===== config.mk =====
export PLATFORM = asap7
export DESIGN_NAME = disp_fetch_flat
export DESIGN_NICKNAME = d
export VERILOG_FILES = /design/src/rtl/disp_fetch_if.sv /design/src/rtl/disp_fetch.sv /design/src/flat_wrapper.sv
export SDC_FILE = /design/constraint.sdc
export NUM_CORES = 1
export LEC_CHECK = 0
export BUFFER_PORTS_ARGS = -buffer_cell BUFx4_ASAP7_75t_R
export CELL_PAD_IN_SITES_DETAIL_PLACEMENT = 1
export CELL_PAD_IN_SITES_GLOBAL_PLACEMENT = 2
export CORE_AREA = 1.2 1.2 19 19.2
export CORNER = TC
export CTS_CLUSTER_DIAMETER = 30
export DETAILED_ROUTE_END_ITERATION = 16
export DIE_AREA = 0 0 20.2 20.4
export PLACE_DENSITY = 0.91
export SYNTH_ARGS = -nofsm -noshare
export SYNTH_HDL_FRONTEND = slang
export SYNTH_SLANG_ARGS = --single-unit

===== constraint.sdc =====
# times in ps, capacitances in fF
create_clock -name i_aclk -period 380 [get_ports i_aclk]
set_input_delay 19 -clock i_aclk [delete_from_list [all_inputs] [get_ports i_aclk]]
set_output_delay 19 -clock i_aclk [all_outputs]
set_load 0.5 [all_outputs]

===== src/rtl/disp_fetch_if.sv =====
// ---------------------------------------------------------------------------
// disp_fetch_if : AXI4 read address / read data channels used by the display
//                 frame fetcher.
//
// Handshake rule (both channels): a transfer happens on the rising clock edge
// where VALID and READY are both high. Once the source raises VALID, it holds
// VALID and its payload stable until that edge. READY may change freely.
//
// Signals
//   ARADDR  [31:0] burst start byte address        (master -> slave)
//   ARLEN   [7:0]  beats per burst minus one        (master -> slave)
//   ARSIZE  [2:0]  bytes per beat code, 8 bytes     (master -> slave)
//   ARBURST [1:0]  burst type, INCR                 (master -> slave)
//   ARVALID        address valid                    (master -> slave)
//   ARREADY        address accepted                 (slave  -> master)
//   RDATA   [63:0] read data beat                   (slave  -> master)
//   RVALID         read data valid                  (slave  -> master)
//   RLAST          last beat of the burst           (slave  -> master)
//   RREADY         read data accepted               (master -> slave)
// ---------------------------------------------------------------------------
interface disp_fetch_if;
    logic [31:0] ARADDR;
    logic [7:0]  ARLEN;
    logic [2:0]  ARSIZE;
    logic [1:0]  ARBURST;
    logic        ARVALID;
    logic        ARREADY;
    logic [63:0] RDATA;
    logic        RVALID;
    logic        RLAST;
    logic        RREADY;

    modport master (
        output ARADDR, ARLEN, ARSIZE, ARBURST, ARVALID, RREADY,
        input  ARREADY, RDATA, RVALID, RLAST
    );

    modport slave (
        input  ARADDR, ARLEN, ARSIZE, ARBURST, ARVALID, RREADY,
        output ARREADY, RDATA, RVALID, RLAST
    );
endinterface


===== src/rtl/disp_fetch.sv =====
// ---------------------------------------------------------------------------
// disp_fetch : AXI4 read master that streams one frame of pixel data from the
//              frame buffer into the display FIFO stage.
//
// Each 64-bit beat carries two 0x00RRGGBB pixels and is forwarded to the FIFO
// one cycle after it is accepted. A burst is requested only while the FIFO
// reports room for a whole burst. Every frame start resets the FIFO.
//
// Ports
//   i_aclk         clock
//   i_arst         synchronous active-high reset
//   i_dispon       display enable
//   i_dispaddr     frame base byte address (8-byte aligned), sampled at start
//   i_frame_start  one-cycle frame start pulse
//   i_buf_wready   FIFO has room for one burst
//   axi            AXI4 read channels (master side)
//   o_fiforst      one-cycle FIFO reset pulse at each frame start
//   o_fifoin       beat written to the FIFO
//   o_fifowr       FIFO write strobe
//   o_busy         frame fetch in progress (state != IDLE)
//   o_state        current FSM state, for observation
// ---------------------------------------------------------------------------
module disp_fetch #(
    parameter int H_PIXELS  = 640,
    parameter int V_LINES   = 480,
    parameter int BURST_LEN = 16
) (
    input  logic         i_aclk,
    input  logic         i_arst,
    input  logic         i_dispon,
    input  logic [31:0]  i_dispaddr,
    input  logic         i_frame_start,
    input  logic         i_buf_wready,
    disp_fetch_if.master axi,
    output logic         o_fiforst,
    output logic [63:0]  o_fifoin,
    output logic         o_fifowr,
    output logic         o_busy,
    output logic [1:0]   o_state
);

    localparam int NWORDS  = H_PIXELS * V_LINES / 2;
    localparam int NBURSTS = NWORDS / BURST_LEN;
    localparam int BSTEP   = BURST_LEN * 8;
    localparam int CW      = (NBURSTS > 1) ? $clog2(NBURSTS) : 1;
    localparam logic [CW-1:0] LAST_BURST = CW'(NBURSTS - 1);

    typedef enum logic [1:0] {
        S_IDLE    = 2'd0,
        S_WAITBUF = 2'd1,
        S_ADDR    = 2'd2,
        S_DATA    = 2'd3
    } state_t;

    state_t        r_state;
    state_t        w_next_state;
    logic [31:0]   r_base;
    logic [31:0]   r_araddr;
    logic          r_arvalid;
    logic [CW-1:0] r_cnt;
    logic          r_restart;
    logic          r_fiforst;
    logic          r_fifowr;
    logic [63:0]   r_fifoin;

    logic          w_fs_req;     // frame start that is allowed to act
    logic          w_start;      // perform the frame-start action this cycle
    logic          w_issue;      // launch the next burst address
    logic          w_cnt_inc;    // advance to the next burst of the frame
    logic          w_beat;       // read beat accepted this cycle
    logic          w_end_burst;  // last beat of the burst accepted
    logic [31:0]   w_addr;

    assign w_fs_req    = i_frame_start & i_dispon;
    assign w_beat      = (r_state == S_DATA) & axi.RVALID;
    assign w_end_burst = w_beat & axi.RLAST;
    // Address arithmetic wraps at 32 bits.
    assign w_addr      = r_base + (32'(r_cnt) * 32'(BSTEP));

    // Next-state / control decode.
    always_comb begin
        w_next_state = r_state;
        w_start      = 1'b0;
        w_issue      = 1'b0;
        w_cnt_inc    = 1'b0;
        case (r_state)
            S_IDLE: begin
                if (w_fs_req) begin
                    w_start      = 1'b1;
                    w_next_state = S_WAITBUF;
                end
            end
            S_WAITBUF: begin
                // No burst is in flight here, so a new frame restarts at once.
                if (w_fs_req) begin
                    w_start = 1'b1;
                end else if (!i_dispon) begin
                    w_next_state = S_IDLE;
                end else if (i_buf_wready) begin
                    w_issue      = 1'b1;
                    w_next_state = S_ADDR;
                end
            end
            S_ADDR: begin
                if (axi.ARREADY) begin
                    w_next_state = S_DATA;
                end
            end
            S_DATA: begin
                // Only RLAST ends the burst; a pending restart is honoured
                // here so an accepted burst is never abandoned on the bus.
                // A frame start coinciding with RLAST counts as pending.
                if (w_end_burst) begin
                    if (r_restart || w_fs_req) begin
                        w_start      = 1'b1;
                        w_next_state = S_WAITBUF;
                    end else if ((r_cnt == LAST_BURST) || !i_dispon) begin
                        w_next_state = S_IDLE;
                    end else begin
                        w_cnt_inc    = 1'b1;
                        w_next_state = S_WAITBUF;
                    end
                end
            end
            default: begin
                w_next_state = S_IDLE;
            end
        endcase
    end

    always_ff @(posedge i_aclk) begin
        if (i_arst) begin
            r_state   <= S_IDLE;
            r_base    <= '0;
            r_araddr  <= '0;
            r_arvalid <= 1'b0;
            r_cnt     <= '0;
            r_restart <= 1'b0;
            r_fiforst <= 1'b0;
            r_fifowr  <= 1'b0;
            r_fifoin  <= '0;
        end else begin
            r_state   <= w_next_state;
            r_fiforst <= w_start;
            r_fifowr  <= w_beat;
            if (w_beat) begin
                r_fifoin <= axi.RDATA;
            end

            if (w_start) begin
                r_base <= i_dispaddr;
                r_cnt  <= '0;
            end else if (w_cnt_inc) begin
                r_cnt <= r_cnt + CW'(1);
            end

            // Remember a frame start that arrived while a burst is in flight.
            if (w_start) begin
                r_restart <= 1'b0;
            end else if (w_fs_req && (r_state != S_IDLE)) begin
                r_restart <= 1'b1;
            end

            if (w_issue) begin
                r_araddr  <= w_addr;
                r_arvalid <= 1'b1;
            end else if ((r_state == S_ADDR) && axi.ARREADY) begin
                r_arvalid <= 1'b0;
            end
        end
    end

    assign axi.ARADDR  = r_araddr;
    assign axi.ARLEN   = 8'(BURST_LEN - 1);
    assign axi.ARSIZE  = 3'b011;
    assign axi.ARBURST = 2'b01;
    assign axi.ARVALID = r_arvalid;
    assign axi.RREADY  = (r_state == S_DATA);

    assign o_fiforst = r_fiforst;
    assign o_fifoin  = r_fifoin;
    assign o_fifowr  = r_fifowr;
    assign o_busy    = (r_state != S_IDLE);
    assign o_state   = r_state;

endmodule


===== src/flat_wrapper.sv =====
// flat-port wrapper written by rule: the top's interface ports become plain ports
module disp_fetch_flat 
#(
    parameter int H_PIXELS  = 640,
    parameter int V_LINES   = 480,
    parameter int BURST_LEN = 16
)
  (i_aclk, i_arst, i_dispon, i_dispaddr, i_frame_start, i_buf_wready, o_fiforst, o_fifoin, o_fifowr, o_busy, o_state, axi_ARADDR, axi_ARLEN, axi_ARSIZE, axi_ARBURST, axi_ARVALID, axi_RREADY, axi_ARREADY, axi_RDATA, axi_RVALID, axi_RLAST);
  disp_fetch_if axi_i ();
  input  logic i_aclk;
  input  logic i_arst;
  input  logic i_dispon;
  input  logic [31:0] i_dispaddr;
  input  logic i_frame_start;
  input  logic i_buf_wready;
  output logic o_fiforst;
  output logic [63:0] o_fifoin;
  output logic o_fifowr;
  output logic o_busy;
  output logic [1:0] o_state;
  output wire logic [$bits(axi_i.ARADDR)-1:0] axi_ARADDR;
  output wire logic [$bits(axi_i.ARLEN)-1:0] axi_ARLEN;
  output wire logic [$bits(axi_i.ARSIZE)-1:0] axi_ARSIZE;
  output wire logic [$bits(axi_i.ARBURST)-1:0] axi_ARBURST;
  output wire logic [$bits(axi_i.ARVALID)-1:0] axi_ARVALID;
  output wire logic [$bits(axi_i.RREADY)-1:0] axi_RREADY;
  input wire logic [$bits(axi_i.ARREADY)-1:0] axi_ARREADY;
  input wire logic [$bits(axi_i.RDATA)-1:0] axi_RDATA;
  input wire logic [$bits(axi_i.RVALID)-1:0] axi_RVALID;
  input wire logic [$bits(axi_i.RLAST)-1:0] axi_RLAST;
  assign axi_ARADDR = axi_i.ARADDR;
  assign axi_ARLEN = axi_i.ARLEN;
  assign axi_ARSIZE = axi_i.ARSIZE;
  assign axi_ARBURST = axi_i.ARBURST;
  assign axi_ARVALID = axi_i.ARVALID;
  assign axi_RREADY = axi_i.RREADY;
  assign axi_i.ARREADY = axi_ARREADY;
  assign axi_i.RDATA = axi_RDATA;
  assign axi_i.RVALID = axi_RVALID;
  assign axi_i.RLAST = axi_RLAST;
  disp_fetch #(.H_PIXELS(H_PIXELS), .V_LINES(V_LINES), .BURST_LEN(BURST_LEN)) u_core (.i_aclk(i_aclk), .i_arst(i_arst), .i_dispon(i_dispon), .i_dispaddr(i_dispaddr), .i_frame_start(i_frame_start), .i_buf_wready(i_buf_wready), .axi(axi_i), .o_fiforst(o_fiforst), .o_fifoin(o_fifoin), .o_fifowr(o_fifowr), .o_busy(o_busy), .o_state(o_state));
endmodule

# [Yosys cells after proc, flatten, opt, wreduce, memory -nomap -nowiden]
# Index checks and enable logic that the tools add are counted.
[word_totals] wordCells=57 ff_bits=148
[classes] mux=23 n_bitwise=3 reduce_logical=11 eq_ne=9 add_sub_neg=2
[ops] op="$add 32x21->32" count=1
[ops] op="$add 14x1->14 const B" count=1
[ops] op="$eq 14x14->1 const B" count=1
[ops] op="$mux 1" count=14
[ops] op="$mux 2" count=7
[ops] op="$pmux 2 s4" count=1
[ops] op="$reduce_and 5->1" count=1
[ops] op="$eq 2x2->1 const B" count=2
[ops] op="$ne 2x1->1 const B" count=2
[ops] op="$ne 2x2->1 const B" count=2
[ops] op="$reduce_bool 2->1" count=2
[ops] op="$reduce_or 2->1" count=2
[ops] op="$and 1x1->1" count=3
[ops] op="$ne 3x3->1 const B" count=1
[ops] op="$eq 2x1->1 const B" count=1
[ops] op="$logic_and 1x1->1" count=2
[ops] op="$logic_not 2->1" count=1
[ops] op="$logic_or 1x1->1" count=2
[ops] op="$pmux 1 s2" count=1
[ops] op="$logic_not 1->1" count=1

# [Longest topological paths before layout]
# Gate-level depths: netlist of run 1.
[depth] ltp_word=6 ltp_mapped=10 depth_no_buf=9

# [Least setup slack after synthesis of run 1]
# OpenSTA, ideal clock, no wires.
[synth_path] path_kind="reg2reg" start="reg u_core.r_cnt[1]" end="reg u_core.r_araddr[23] (netlist: u_core.axi.ARADDR[23])" n_path_buf=0 stages_incl_launch_ff=8 setup_ps=21.4 arrival_time_ps=326.8 required_ps=358.6 setup_slack_ps=31.8 cell_sequence="DFFHQNx1 OA211x2 OR3x1 OA211x2 OR4x1 AND2x4 OR5x1 NAND3x1"
[synth_between] elab_chain_len=1
[synth_lines] item="start: declaration" line="disp_fetch.sv:60" source="logic [CW-1:0] r_cnt;"
[synth_lines] item="start signal: assignment" line="disp_fetch.sv:154" source="r_cnt <= r_cnt + CW'(1);"
[synth_lines] item="$add 32x21->32" line="disp_fetch.sv:78" source="assign w_addr = r_base + (32'(r_cnt) * 32'(BSTEP));"
[synth_lines] item="end signal: assignment" line="disp_fetch.sv:165" source="r_araddr <= w_addr;"
[synth_lines] item="end: declaration" line="disp_fetch.sv:58" source="logic [31:0] r_araddr;"
# Every way passes these cells.
# A chain may end at the register's enable or synchronous reset.

# [Final worst setup path of run 1]
[layout_path] start="reg u_core.r_base[11]" end="reg u_core.r_araddr[23] (netlist: u_core.axi.ARADDR[23])"
[layout_between] elab_chain_len=1
[layout_lines] item="start: declaration" line="disp_fetch.sv:57" source="logic [31:0] r_base;"
[layout_lines] item="start signal: assignment" line="disp_fetch.sv:151" source="r_base <= i_dispaddr;"
[layout_lines] item="$add 32x21->32" line="disp_fetch.sv:78"
# Every way passes these cells.

==> results of run 1 <==
layout by cell type, fill, tap and decap left out, types with 3 or more instances in the layout:
cell	count
OA211x2	91
OR3x1	29
AOI21x1	7
AND2x2	11
MAJx2	7
DFFHQNx1	148
XNOR2x1	4
AND4x1	6
INVx1	151
NAND2x1	14
AO22x1	33
BUFx4f	3
BUFx10	17
TIEHIx1	7
OR4x1	11
OAI21x1	17
BUFx3	19
BUFx4	207
NOR2x1	14
INVx3	3
OA21x2	23
TIELOx1	6
OR2x2	8
BUFx24	5
AND3x1	15
XOR2x2	12
XNOR2x2	17
BUFx2	231
AO21x1	90
cells by family after synthesis:
family / after synthesis / synth area share (%)
buf+inv: 229 / 12.1
simple gates: 115 / 10.4
compound gates: 274 / 29.3
other cells: 2 / 0.0850
flops: 148 / 41.9
fa+ha+maj: 8 / 1.09
xor+xnor: 33 / 5.20
area by class of cell:
type                    instances  area, sq um  area share (%)
multi-input cells             430         47.3            32.0
flip-flops and latches        148         43.2            29.2
repair buffers                456         39.6            26.8
inverters                     152         6.66            4.51
clock buffers                  27         6.18            4.18
well taps                     132         3.85            2.61
tie cells                      13        0.569           0.385
clock inverters                 5        0.437           0.296
metal layers:
layer	share of wire (%)	global-route usage (%)
M7	0	0
M6	0	0
M5	3.3	2.09
M4	9.9	3.42
M3	47	17.5
M2	40	19.7
sequential cells by signal, summed over array words and instances, names as in the netlist:
name,count
u_core.o_state,2
u_core.o_fiforst,1
u_core.axi.ARADDR,32
u_core.r_base,32
u_core.r_cnt,14
u_core.r_restart,1
u_core.o_fifowr,1
u_core.axi.ARVALID,1
u_core.o_fifoin,64
stage by stage:
step	cell area, sq um	hold WS, ps	setup WS [ps]
global placement	124	52.5	22.6
floorplan	103	28.1	31.8
detailed placement	124	52.8	19.7
CTS	148	-9.98	19.5
global route	148	0.169	3.49
finish	148	4.82	16.7
worst max-delay path by stage:
stage	startpoint	end	slack, ps	cells past startpoint
floorplan	u_core.r_cnt[1]	u_core.axi.ARADDR[23]	32	7
global placement	u_core.r_cnt[2]	u_core.axi.ARADDR[23]	23	7
global route	u_core.o_state[0]	axi_RREADY	3	3
finish	u_core.r_base[11]	u_core.axi.ARADDR[23]	17	7
CTS	u_core.r_cnt[1]	u_core.r_cnt[13]	20	8
detailed placement	u_core.r_cnt[2]	u_core.axi.ARADDR[23]	20	7
power groups by stage:
stage | clock network, W | logic, W | registers (W)
6_report | 0.000545 | 0.000103 | 0.000473
5_1_grt | 0.000567 | 0.000108 | 0.000472
4_1_cts | 0.000552 | 0.000102 | 0.000473
3_5_place_dp | 0 | 0.0000652 | 0.000489
3_3_place_gp | 0 | 0.0000650 | 0.000489
2_1_floorplan | 0 | 0.0000331 | 0.000488
critical path, stage by stage, from the launching register on:
cell and delay, ps:
DFFHQNx1 74, XNOR2x1 41, OR4x1 43, OA211x2 39
OR4x1 49, AND2x4 30, OR5x1 51, NAND3x1 17
repair_timing:
item / 4_1_cts / 5_1_grt
hold endpoints to repair: 104 / 3
hold buffers: 227 / 3
endpoints found under the setup margin: 0 / 0
==> results by group, run 1 <==
STA
  – RSZ-0062 raised after global routing: false
  – Endpoints failing setup: 0
  – TNS Setup: 0 ps
  – Min Clock Period, post-route: 363 ps
  – Final Hold Fails: 0
  – FMAX: 2750 MHz
  – Slew headroom: 35.7%
  – Slew Viols, Final: 0
  – Final period util: 95.6%
  – Worst-Margin Slew: 206 ps
  – Worst Skew: 6.91 ps

Layout
  – P&R area growth vs syn: 43.5%
  – Ratio of cells with drive above 1 in the final layout: 54.0%
  – Nets@finish: 1323
  – Final cell count without fillers: 1363
  – Final core utilization: 46.8%
  – Antenna cells: 0
  – Fill cell count: 2099

Run
  – Number of max-cap violations: 0

Power and ir drop
  – Seq pwr share: 42.2%
  – Switch Pwr: 0.000237 W
  – Clock share of power: 48.6%
  – Gate power share: 9.2%
  – Worst vdd ir: 0.00303 V
  – P_leak: 163 nW
  – Total Power: 0.00112 W
  – Switching Share: 21.2%
  – Int Pwr: 0.000884 W
  – Power Dens Cells: 7590 mW/mm^2

Hold path
  – Hold Startpoint: i_arst
  – Worst hold endpoint: u_core.axi.ARADDR[25]
  – Hold Path Class: primary input to flop
  – Worst hold stages: 4

Clock network
  – Htree depth: 4
  – Post-CTS Setup Inserts: 0
  – TritonCTS Buffers: 17
  – CTS clk-pin slew, worst paths: 18 ps
  – TritonCTS clock tree: built
  – Post-cts sizing count: 0
  – Worst-Skew Late Latency: 86 ps
  – Clk Tree Root Cell: BUFx4
  – Clock Path Buffers: 2
  – CTS Sinks: 148

Place
  – GP Congestion: 0.561
  – DP Wirelength: 1.95 mm
  – Port Buf Inserts: 206
  – Post-Place Cells: 1101

Floorplan
  – Io pins: 220
  – Initial Util: 32.6%
  – Num rows: 66
  – Placeable core area: 316 sq um
  – Die area: 412 sq um
  – Die Y: 20.4 microns
  – Die W: 20.2 microns

Yosys
  – Area leader, netlist: DFFHQNx1
  – Ranking of synthesized cells by area: DFFHQNx1 (42%), OA211x2 (10%), AO21x1 (7.6%)
  – Post-synth cell types: 41
  – Post-synth top flop: DFFHQNx1
  – Yosys top cell area share: 41.9%
  – Synth warnings: 1
  – Sequential element share of the synthesized area: 41.9%
  – Synth top cells by count: INVx1 (152), DFFHQNx1 (148), OA211x2 (91)
  – #FFs+latches synth: 148
  – Syn Std Cell Area: 103 sq um
  – Syn Inst Count: 809
  – Synthesized area per cell: 0.127 sq um
  – FFs w/ async S/R, synth: 0%
  – Cell with the most instances after synthesis: INVx1

Critical path
  – Crit path kind: flop to flop
  – CP Data Required Time: 449 ps
  – R2r setup slk: 17 ps
  – R2r endpoint: u_core.axi.ARADDR[23]
  – CP arrival: 432 ps
  – Worst Setup End Kind: flop
  – Reg2Reg Launch Point: u_core.r_base[11]
  – FF-to-FF path depth: 7
  – Crit path max fanout: 7
  – Crit start category: flop

Drt
  – Average wire per standard cell: 2.22 microns
  – M3 WL post-DR: 1.43 mm
  – Routed vias/inst: 6.65
  – Sum of routed wire segments on M2: 1.20 mm
  – Starting DRT DRC Count: 182
  – DRT antenna net count: 0
  – Drt first pass iters: 4
  – # DRC: 0
  – Total Wirelength: 3.03 mm
  – Vias: 9059
  – M4 routed wirelength: 300 microns

Global route
  – GRT Total Usage: 8.78%
  – Largest net degree at the start of global routing: 67
  – Global route overflow: 0
  – Wire length of the first global-routing pass: 4.63 mm
  – Number of global-route vias before repair: 8716

Run status
  – Status: finished, final reports clean
Note: power is estimated with default switching activity, not from simulation.
==> inputs of run 2 (changes only) <==
- ABC_AREA: not set -> 1
- CORE_AREA: 1.2 1.2 19 19.2 -> 1.2 1.2 19.1 19.3
- DIE_AREA: 0 0 20.2 20.4 -> 0 0 20.3 20.5
- PLACE_DENSITY: 0.91 -> 0.93
- RECOVER_POWER: not set -> 25
==> run 2 against run 1 <==
Against the previous run:
- sequential share of layout area down 1.7 points
- maximum frequency increased by 10%
- first-iteration DRC count is 33% lower
- register-to-register slack improved by 33 ps
- largest cell class unchanged
- highest routed layer unchanged
==> results by group, run 2 <==
Global route
  – Global route overflow: 0 (unchanged)
  – Number of global-route vias before repair: 8994 (was 8716)
  – Routing usage on M2: 20.0% (was 19.7%)
  – GR Util M4: 2.81% (was 3.42%)
  – Most used routing layer: M2 (unchanged)
  – Wire length of the first global-routing pass: 4.73 mm (was 4.63 mm)
  – Largest net degree at the start of global routing: 65 (was 67)
  – M3 Use GR: 19.0% (was 17.5%)
  – GRT Total Usage: 9.12% (was 8.78%)

Yosys
  – Post-synth cell types: 35 (was 41)
  – Sequential element share of the synthesized area: 40.3% (was 41.9%)
  – #FFs+latches synth: 148 (unchanged)
  – FFs w/ async S/R, synth: 0% (unchanged)
  – Cell with the most instances after synthesis: OA21x2 (was INVx1)
  – Synth warnings: 1 (unchanged)
  – Ranking of synthesized cells by area: DFFHQNx1 (40%), OA21x2 (16%), INVx1 (6.8%) (was DFFHQNx1 (42%), OA211x2 (10%), AO21x1 (7.6%))
  – Syn Std Cell Area: 107 sq um (was 103 sq um)
  – Area leader, netlist: DFFHQNx1 (unchanged)
  – Yosys top cell area share: 40.3% (was 41.9%)
  – Synth top cells by count: OA21x2 (170), INVx1 (167), DFFHQNx1 (148) (was INVx1 (152), DFFHQNx1 (148), OA211x2 (91))
  – Synthesized area per cell: 0.126 sq um (was 0.127 sq um)
  – Post-synth top flop: DFFHQNx1 (unchanged)
  – Syn Inst Count: 852 (was 809)

Floorplan
  – Io pins: 220 (unchanged)
  – Num rows: 66 (unchanged)
  – Initial Util: 33.7% (was 32.6%)
  – Placeable core area: 318 sq um (was 316 sq um)
  – Die W: 20.3 microns (was 20.2 microns)
  – Die area: 416 sq um (was 412 sq um)
  – Die Y: 20.5 microns (was 20.4 microns)

Drt
  – DRT antenna net count: 0 (unchanged)
  – Drt first pass iters: 3 (was 4)
  – Average wire per standard cell: 2.21 microns (was 2.22 microns)
  – # DRC: 0 (unchanged)
  – Starting DRT DRC Count: 122 (was 182)
  – Total Wirelength: 3.28 mm (was 3.03 mm)
  – Routed vias/inst: 6.31 (was 6.65)
  – Vias: 9352 (was 9059)

Clock network
  – Htree depth: 4 (unchanged)
  – TritonCTS Buffers: 17 (unchanged)
  – Clk Tree Root Cell: BUFx4 (unchanged)
  – Worst-Skew Late Latency: 86 ps (about the same)
  – Clock Path Buffers: 2 (unchanged)
  – TritonCTS clock tree: built (unchanged)
  – CTS clk-pin slew, worst paths: 15 ps (was 18 ps)
  – CTS Sinks: 148 (unchanged)
  – CTS Hold Bufs: 240 (was 227)
  – Post-CTS Setup Inserts: 0 (unchanged)
  – Post-cts sizing count: 0 (unchanged)

Place
  – GP Congestion: 0.564 (was 0.561)
  – Port Buf Inserts: 206 (unchanged)
  – DP Wirelength: 2.05 mm (was 1.95 mm)
  – Post-Place Cells: 1152 (was 1101)

STA
  – Final Hold Fails: 0 (unchanged)
  – FMAX: 3030 MHz (was 2750 MHz)
  – TNS Setup: 0 ps (unchanged)
  – Slew headroom: 32.2% (was 35.7%)
  – Min Clock Period, post-route: 330 ps (was 363 ps)
  – RSZ-0062 raised after global routing: false (unchanged)
  – Worst Skew: 6.37 ps (was 6.91 ps)
  – Worst-Margin Slew: 217 ps (was 206 ps)
  – Endpoints failing setup: 0 (unchanged)
  – Hold slack: 6.60 ps (was 4.82 ps)
  – Slew Viols, Final: 0 (unchanged)
  – Final period util: 86.8% (was 95.6%)

Power and ir drop
  – Power Dens Cells: 7280 mW/mm^2 (was 7590 mW/mm^2)
  – Worst vdd ir: 0.00391 V (was 0.00303 V)
  – Total Power: 0.00114 W (was 0.00112 W)
  – P_leak: 174 nW (was 163 nW)

Layout
  – Most frequent cells in the layout: BUFx2 (301), BUFx4 (207), OA21x2 (170) (was BUFx2 (231), BUFx4 (207), INVx1 (151))
  – Final cell count without fillers: 1483 (was 1363)
  – Multi-input logic area: 51.8 sq um (was 47.3 sq um)
  – Nets@finish: 1443 (was 1323)
  – Commonest non-fill, non-tap cell in the layout: BUFx2 (unchanged)
  – Fill cell count: 2212 (was 2099)
  – Antenna cells: 0 (unchanged)
  – P&R area growth vs syn: 46.6% (was 43.5%)
  – Register area: 43.2 sq um (unchanged)
  – Largest register FFs: 64 (unchanged)
  – Ratio of cells with drive above 1 in the final layout: 58.3% (was 54.0%)

Critical path
  – Reg2Reg Launch Point: u_core.o_state[0] (was u_core.r_base[11])
  – R2r endpoint: u_core.o_fifoin[16] (was u_core.axi.ARADDR[23])
  – Max stage delay on crit path: 81 ps (was 74 ps)
  – FF-to-FF path depth: 6 (was 7)
  – Crit path max fanout: 64 (was 7)
  – R2r setup slk: 50 ps (was 17 ps)
  – Crit start category: flop (unchanged)
  – Worst Setup End Kind: flop (unchanged)
  – Critical Path, Cell by Cell: NOR2x2 -> AND2x2 -> BUFx3 -> OA21x2 -> OA21x2 -> BUFx2 (was XNOR2x1 -> OR4x1 -> OA211x2 -> OR4x1 -> AND2x4 -> OR5x1 -> NAND3x1)
  – Crit path kind: flop to flop (unchanged)
  – Worst path most repeated cell: OA21x2 (was OR4x1)
  – CP arrival: 401 ps (was 432 ps)
  – CP Data Required Time: 451 ps (was 449 ps)
  – Worst path slowest cell: DFFHQNx1 (unchanged)

Hold path
  – Hold Path Class: primary input to flop (unchanged)
  – Hold Startpoint: axi_RLAST (was i_arst)
  – Worst hold endpoint: u_core.r_restart (was u_core.axi.ARADDR[25])
  – Worst hold stages: 5 (was 4)

Run status
  – Status: finished, final reports clean (unchanged)

Run
  – Number of max-cap violations: 0 (unchanged)
## run 2: cell count changes after synthesis, moves of 8 or more
cell / delta
NAND2x1: +21
OA211x2: -89
NAND3x1: +8
INVx1: +15
AOI21x1: +37
OR3x1: -24
XOR2x2: +10
OA21x2: +147
NOR2x1: +26
BUFx2: -24
AO21x1: -63
## run 2: per-layer routing
| layer | wire length, microns | share of wire, % | vias to the layer above |
|---|---|---|---|
| M1 | - | - | 3667 |
| M2 | 1250 | 38 | 5071 |
| M3 | 1590 | 48 | 500 |
| M4 | 323 | 9.9 | 114 |
| M5 | 117 | 3.6 | 0 |
| M6 | 0 | 0 | 0 |
| M7 | 0 | 0 | - |
## run 2: logic make-up after synthesis
kind of cell               Yosys count  share of synthesized area [%]
adders and majority gates            4                          0.558
DFF                                148                           40.3
and+or+nand+nor                    134                           12.3
buffers and inverters              229                           11.3
xor gates and xnor gates            35                           5.28
other                                2                         0.0816
AOI/OAI and AO/OA                  300                           30.2
## run 2: final cells by class
type	count	area share, %
tap	132	2.45
timing repair buffer	513	27.7
sequential	148	27.5
multi-input combinational	473	33.0
clock buffer	27	3.79
tie	13	0.362
clock inverter	5	0.297
inverter	172	4.86
## run 2: how the worst max path moves through the flow
stage	from	end	slack, ps
2_1_floorplan	u_core.r_cnt[1]	u_core.axi.ARADDR[21]	90
3_3_place_gp	u_core.r_cnt[0]	u_core.axi.ARADDR[21]	57
3_5_place_dp	u_core.r_cnt[0]	u_core.axi.ARADDR[21]	53
4_1_cts	u_core.r_cnt[0]	u_core.axi.ARADDR[21]	54
5_1_grt	u_core.o_state[0]	u_core.o_fifoin[16]	39
6_report	u_core.o_state[0]	u_core.o_fifoin[16]	50
## run 2: power breakdown
group          switching (W)  total (W)  internal [W]
registers         0.00000706   0.000483      0.000476
logic              0.0000485   0.000129     0.0000804
clock network       0.000196   0.000531      0.000334
## run 2: stage by stage
step	cell area [sq um]	util, %	setup WS [ps]
floorplan	108	-	89.6
global placement	129	40.6	57.4
detailed placement	129	40.6	52.9
CTS	153	48.1	53.9
global route	157	49.4	38.9
finish	157	49.4	50.0
## run 2: worst max-delay path, delay by kind of cell (launching register included)
kind | cells | cell delay (ps)
simple gates | 2 | 53
compound gates | 2 | 72
flops | 1 | 81
buf+inv | 2 | 92
==> inputs of run 3 (changes only) <==
- clock period: 380 -> 336 ps (I/O delays scaled with it)
==> run 3 against run 2 <==
Against the previous run:
- critical path depth is the same
- highest routed layer unchanged
- largest cell class unchanged
- core utilization grew 0.19 points
- non-clock buffer count grew 6
==> results by group, run 3 (same netlist as run 2, synthesis figures left out) <==
Run status
  – Status: finished, final reports clean (unchanged)

Clock network
  – Clock Path Buffers: 2 (unchanged)
  – Worst-Skew Late Latency: 87 ps (was 86 ps)
  – TritonCTS Buffers: 17 (unchanged)
  – Clk Tree Root Cell: BUFx4 (unchanged)
  – CTS Sinks: 148 (unchanged)
  – TritonCTS clock tree: built (unchanged)
  – CTS clk-pin slew, worst paths: 18 ps (was 15 ps)
  – Post-CTS Setup Inserts: 0 (unchanged)
  – Htree depth: 4 (unchanged)

Drt
  – Drt first pass iters: 3 (unchanged)
  – M4 routed wirelength: 321 microns (was 323 microns)
  – Routed vias/inst: 6.30 (was 6.31)
  – DRT antenna net count: 0 (unchanged)
  – M3 WL post-DR: 1.61 mm (was 1.59 mm)
  – Average wire per standard cell: 2.20 microns (was 2.21 microns)
  – Vias: 9376 (was 9352)
  – Total Wirelength: 3.28 mm (about the same)
  – Sum of routed wire segments on M2: 1.25 mm (about the same)
  – Starting DRT DRC Count: 119 (was 122)
  – # DRC: 0 (unchanged)

Power and ir drop
  – Worst vdd ir: 0.00323 V (was 0.00391 V)
  – P_leak: 175 nW (was 174 nW)
  – Gate power share: 11.5% (was 11.3%)
  – Clock share of power: 46.4% (was 46.5%)
  – Switching Share: 21.9% (was 22.1%)
  – Power Dens Cells: 8210 mW/mm^2 (was 7280 mW/mm^2)
  – Total Power: 0.00129 W (was 0.00114 W)
  – Switch Pwr: 0.000284 W (was 0.000252 W)
  – Seq pwr share: 42.1% (was 42.2%)
  – Int Pwr: 0.00101 W (was 0.000890 W)

Layout
  – Ratio of cells with drive above 1 in the final layout: 58.5% (was 58.3%)
  – Antenna cells: 0 (unchanged)
  – Final core utilization: 49.6% (was 49.4%)
  – Commonest non-fill, non-tap cell in the layout: BUFx2 (unchanged)
  – Largest register FFs: 64 (unchanged)
  – P&R area growth vs syn: 47.1% (was 46.6%)
  – Nets@finish: 1449 (was 1443)
  – Fin area: 158 sq um (was 157 sq um)
  – Most frequent cells in the layout: BUFx2 (303), BUFx4 (207), OA21x2 (170) (was BUFx2 (301), BUFx4 (207), OA21x2 (170))

Place
  – Cell Area, Placed: 129 sq um (about the same)
  – Dpl ws: 24.2 ps (was 52.9 ps)
  – DP Wirelength: 2.06 mm (was 2.05 mm)
  – GP Congestion: 0.555 (was 0.564)
  – Port Buf Inserts: 206 (unchanged)

Critical path
  – CP arrival: 392 ps (was 401 ps)
  – Crit start category: flop (unchanged)
  – Worst path most repeated cell: OA21x2 (unchanged)
  – WP depth: 6 (unchanged)
  – Worst path slowest cell: DFFHQNx2 (was DFFHQNx1)
  – Critical Path, Cell by Cell: NOR2x2 -> AND2x2 -> BUFx3 -> OA21x2 -> OA21x2 -> BUFx2 (unchanged)
  – FF-to-FF path depth: 6 (unchanged)
  – Top delay family on crit path: buffers and inverters (unchanged)
  – Worst Setup End Kind: flop (unchanged)
  – R2r setup slk: 17 ps (was 50 ps)
  – CP Data Required Time: 408 ps (was 451 ps)
  – Max stage delay on crit path: 76 ps (was 81 ps)
  – Worst Path Buf+Inv: 2 (unchanged)
  – Crit path max fanout: 64 (unchanged)
  – Crit path kind: flop to flop (unchanged)

STA
  – TNS Setup: 0 ps (unchanged)
  – Final Hold Fails: 0 (unchanged)
  – Worst Setup Slack, final: 16.8 ps (was 50.0 ps)
  – Min Clock Period, post-route: 319 ps (was 330 ps)
  – FMAX: 3130 MHz (was 3030 MHz)
  – Worst Skew: 7.01 ps (was 6.37 ps)
  – Worst-Margin Slew: 175 ps (was 217 ps)
  – Slew headroom: 45.2% (was 32.2%)
  – Slew Viols, Final: 0 (unchanged)
  – Final period util: 95.0% (was 86.8%)
  – RSZ-0062 raised after global routing: false (unchanged)
  – Endpoints failing setup: 0 (unchanged)

Global route
  – Largest net degree at the start of global routing: 65 (unchanged)
  – Wire length of the first global-routing pass: 4.72 mm (was 4.73 mm)
  – Global route overflow: 0 (unchanged)
  – Number of global-route vias before repair: 9067 (was 8994)
  – GRT Total Usage: 9.02% (was 9.12%)

Floorplan
  – Placeable core area: 318 sq um (unchanged)
  – Initial Util: 33.7% (unchanged)
  – Die Y: 20.5 microns (unchanged)
  – Die area: 416 sq um (unchanged)
  – Io pins: 220 (unchanged)
  – Num rows: 66 (unchanged)
  – Die W: 20.3 microns (unchanged)

Hold path
  – Hold Path Class: primary input to flop (unchanged)
  – Worst hold stages: 5 (unchanged)

Run
  – Number of max-cap violations: 0 (unchanged)
==> run 3: cell types whose count changed in the layout (fill, tap and decap cells not counted), sizes merged <==
cell	change
BUF	+6
==> run 3: metal layers <==
layer	vias up	track usage [%]	part of all wire, %
M6	0	0	0
M5	0	2.19	2.9
M2	5092	19.9	38
M1	3679	-	-
M3	496	18.6	49
M7	-	0	0
M4	109	2.95	9.8
==> run 3: worst paths after layout <==
kind | to | start
worst max-delay path | u_core.o_fifoin[23] | u_core.o_state[1]
worst min-delay path | u_core.r_restart | i_dispon
worst max register to register | u_core.o_fifoin[23] | u_core.o_state[1]
worst min register to register | u_core.axi.ARADDR[8] | u_core.axi.ARADDR[8]
==> run 3: through the flow <==
stage / hold slack [ps] / std cells
3_5_place_dp: 47.1 / 1157
4_1_cts: -40.9 / 1429
2_1_floorplan: 19.4 / 863
5_1_grt: 0.542 / 1489
6_report: 4.88 / 1489
3_3_place_gp: 47.0 / 1157
==> run 3: cell type report <==
class	instances	area [sq um]
tie	13	0.569
clock inverter	5	0.481
inverter	172	7.61
fill	2257	160
clock buffer	27	5.95
sequential	148	43.2
timing repair buffer	519	44.1
tap	132	3.85
multi-input combinational	473	51.8
==> run 3: worst reg2reg max path, stage by stage, from the launching register on <==
cell	delay, ps
DFFHQNx2	76
NOR2x2	21
AND2x2	28
BUFx3	73
OA21x2	66
OA21x2	22
BUFx2	20
==> run 3: what timing repair did <==
action                     CTS  global route
setup endpoints to repair    0            10
hold buffers               240            60
gates resized for setup      0             1
hold endpoints to repair   116            36
==> run 3: power groups by stage <==
stage	clock (W)	sequential, W	combinational, W
after floorplan	0	0.000562	0.0000530
after global placement	0	0.000562	0.000101
after detailed placement	0	0.000563	0.000102
after CTS	0.000608	0.000545	0.000138
after global routing	0.000624	0.000544	0.000156
final	0.000601	0.000545	0.000149
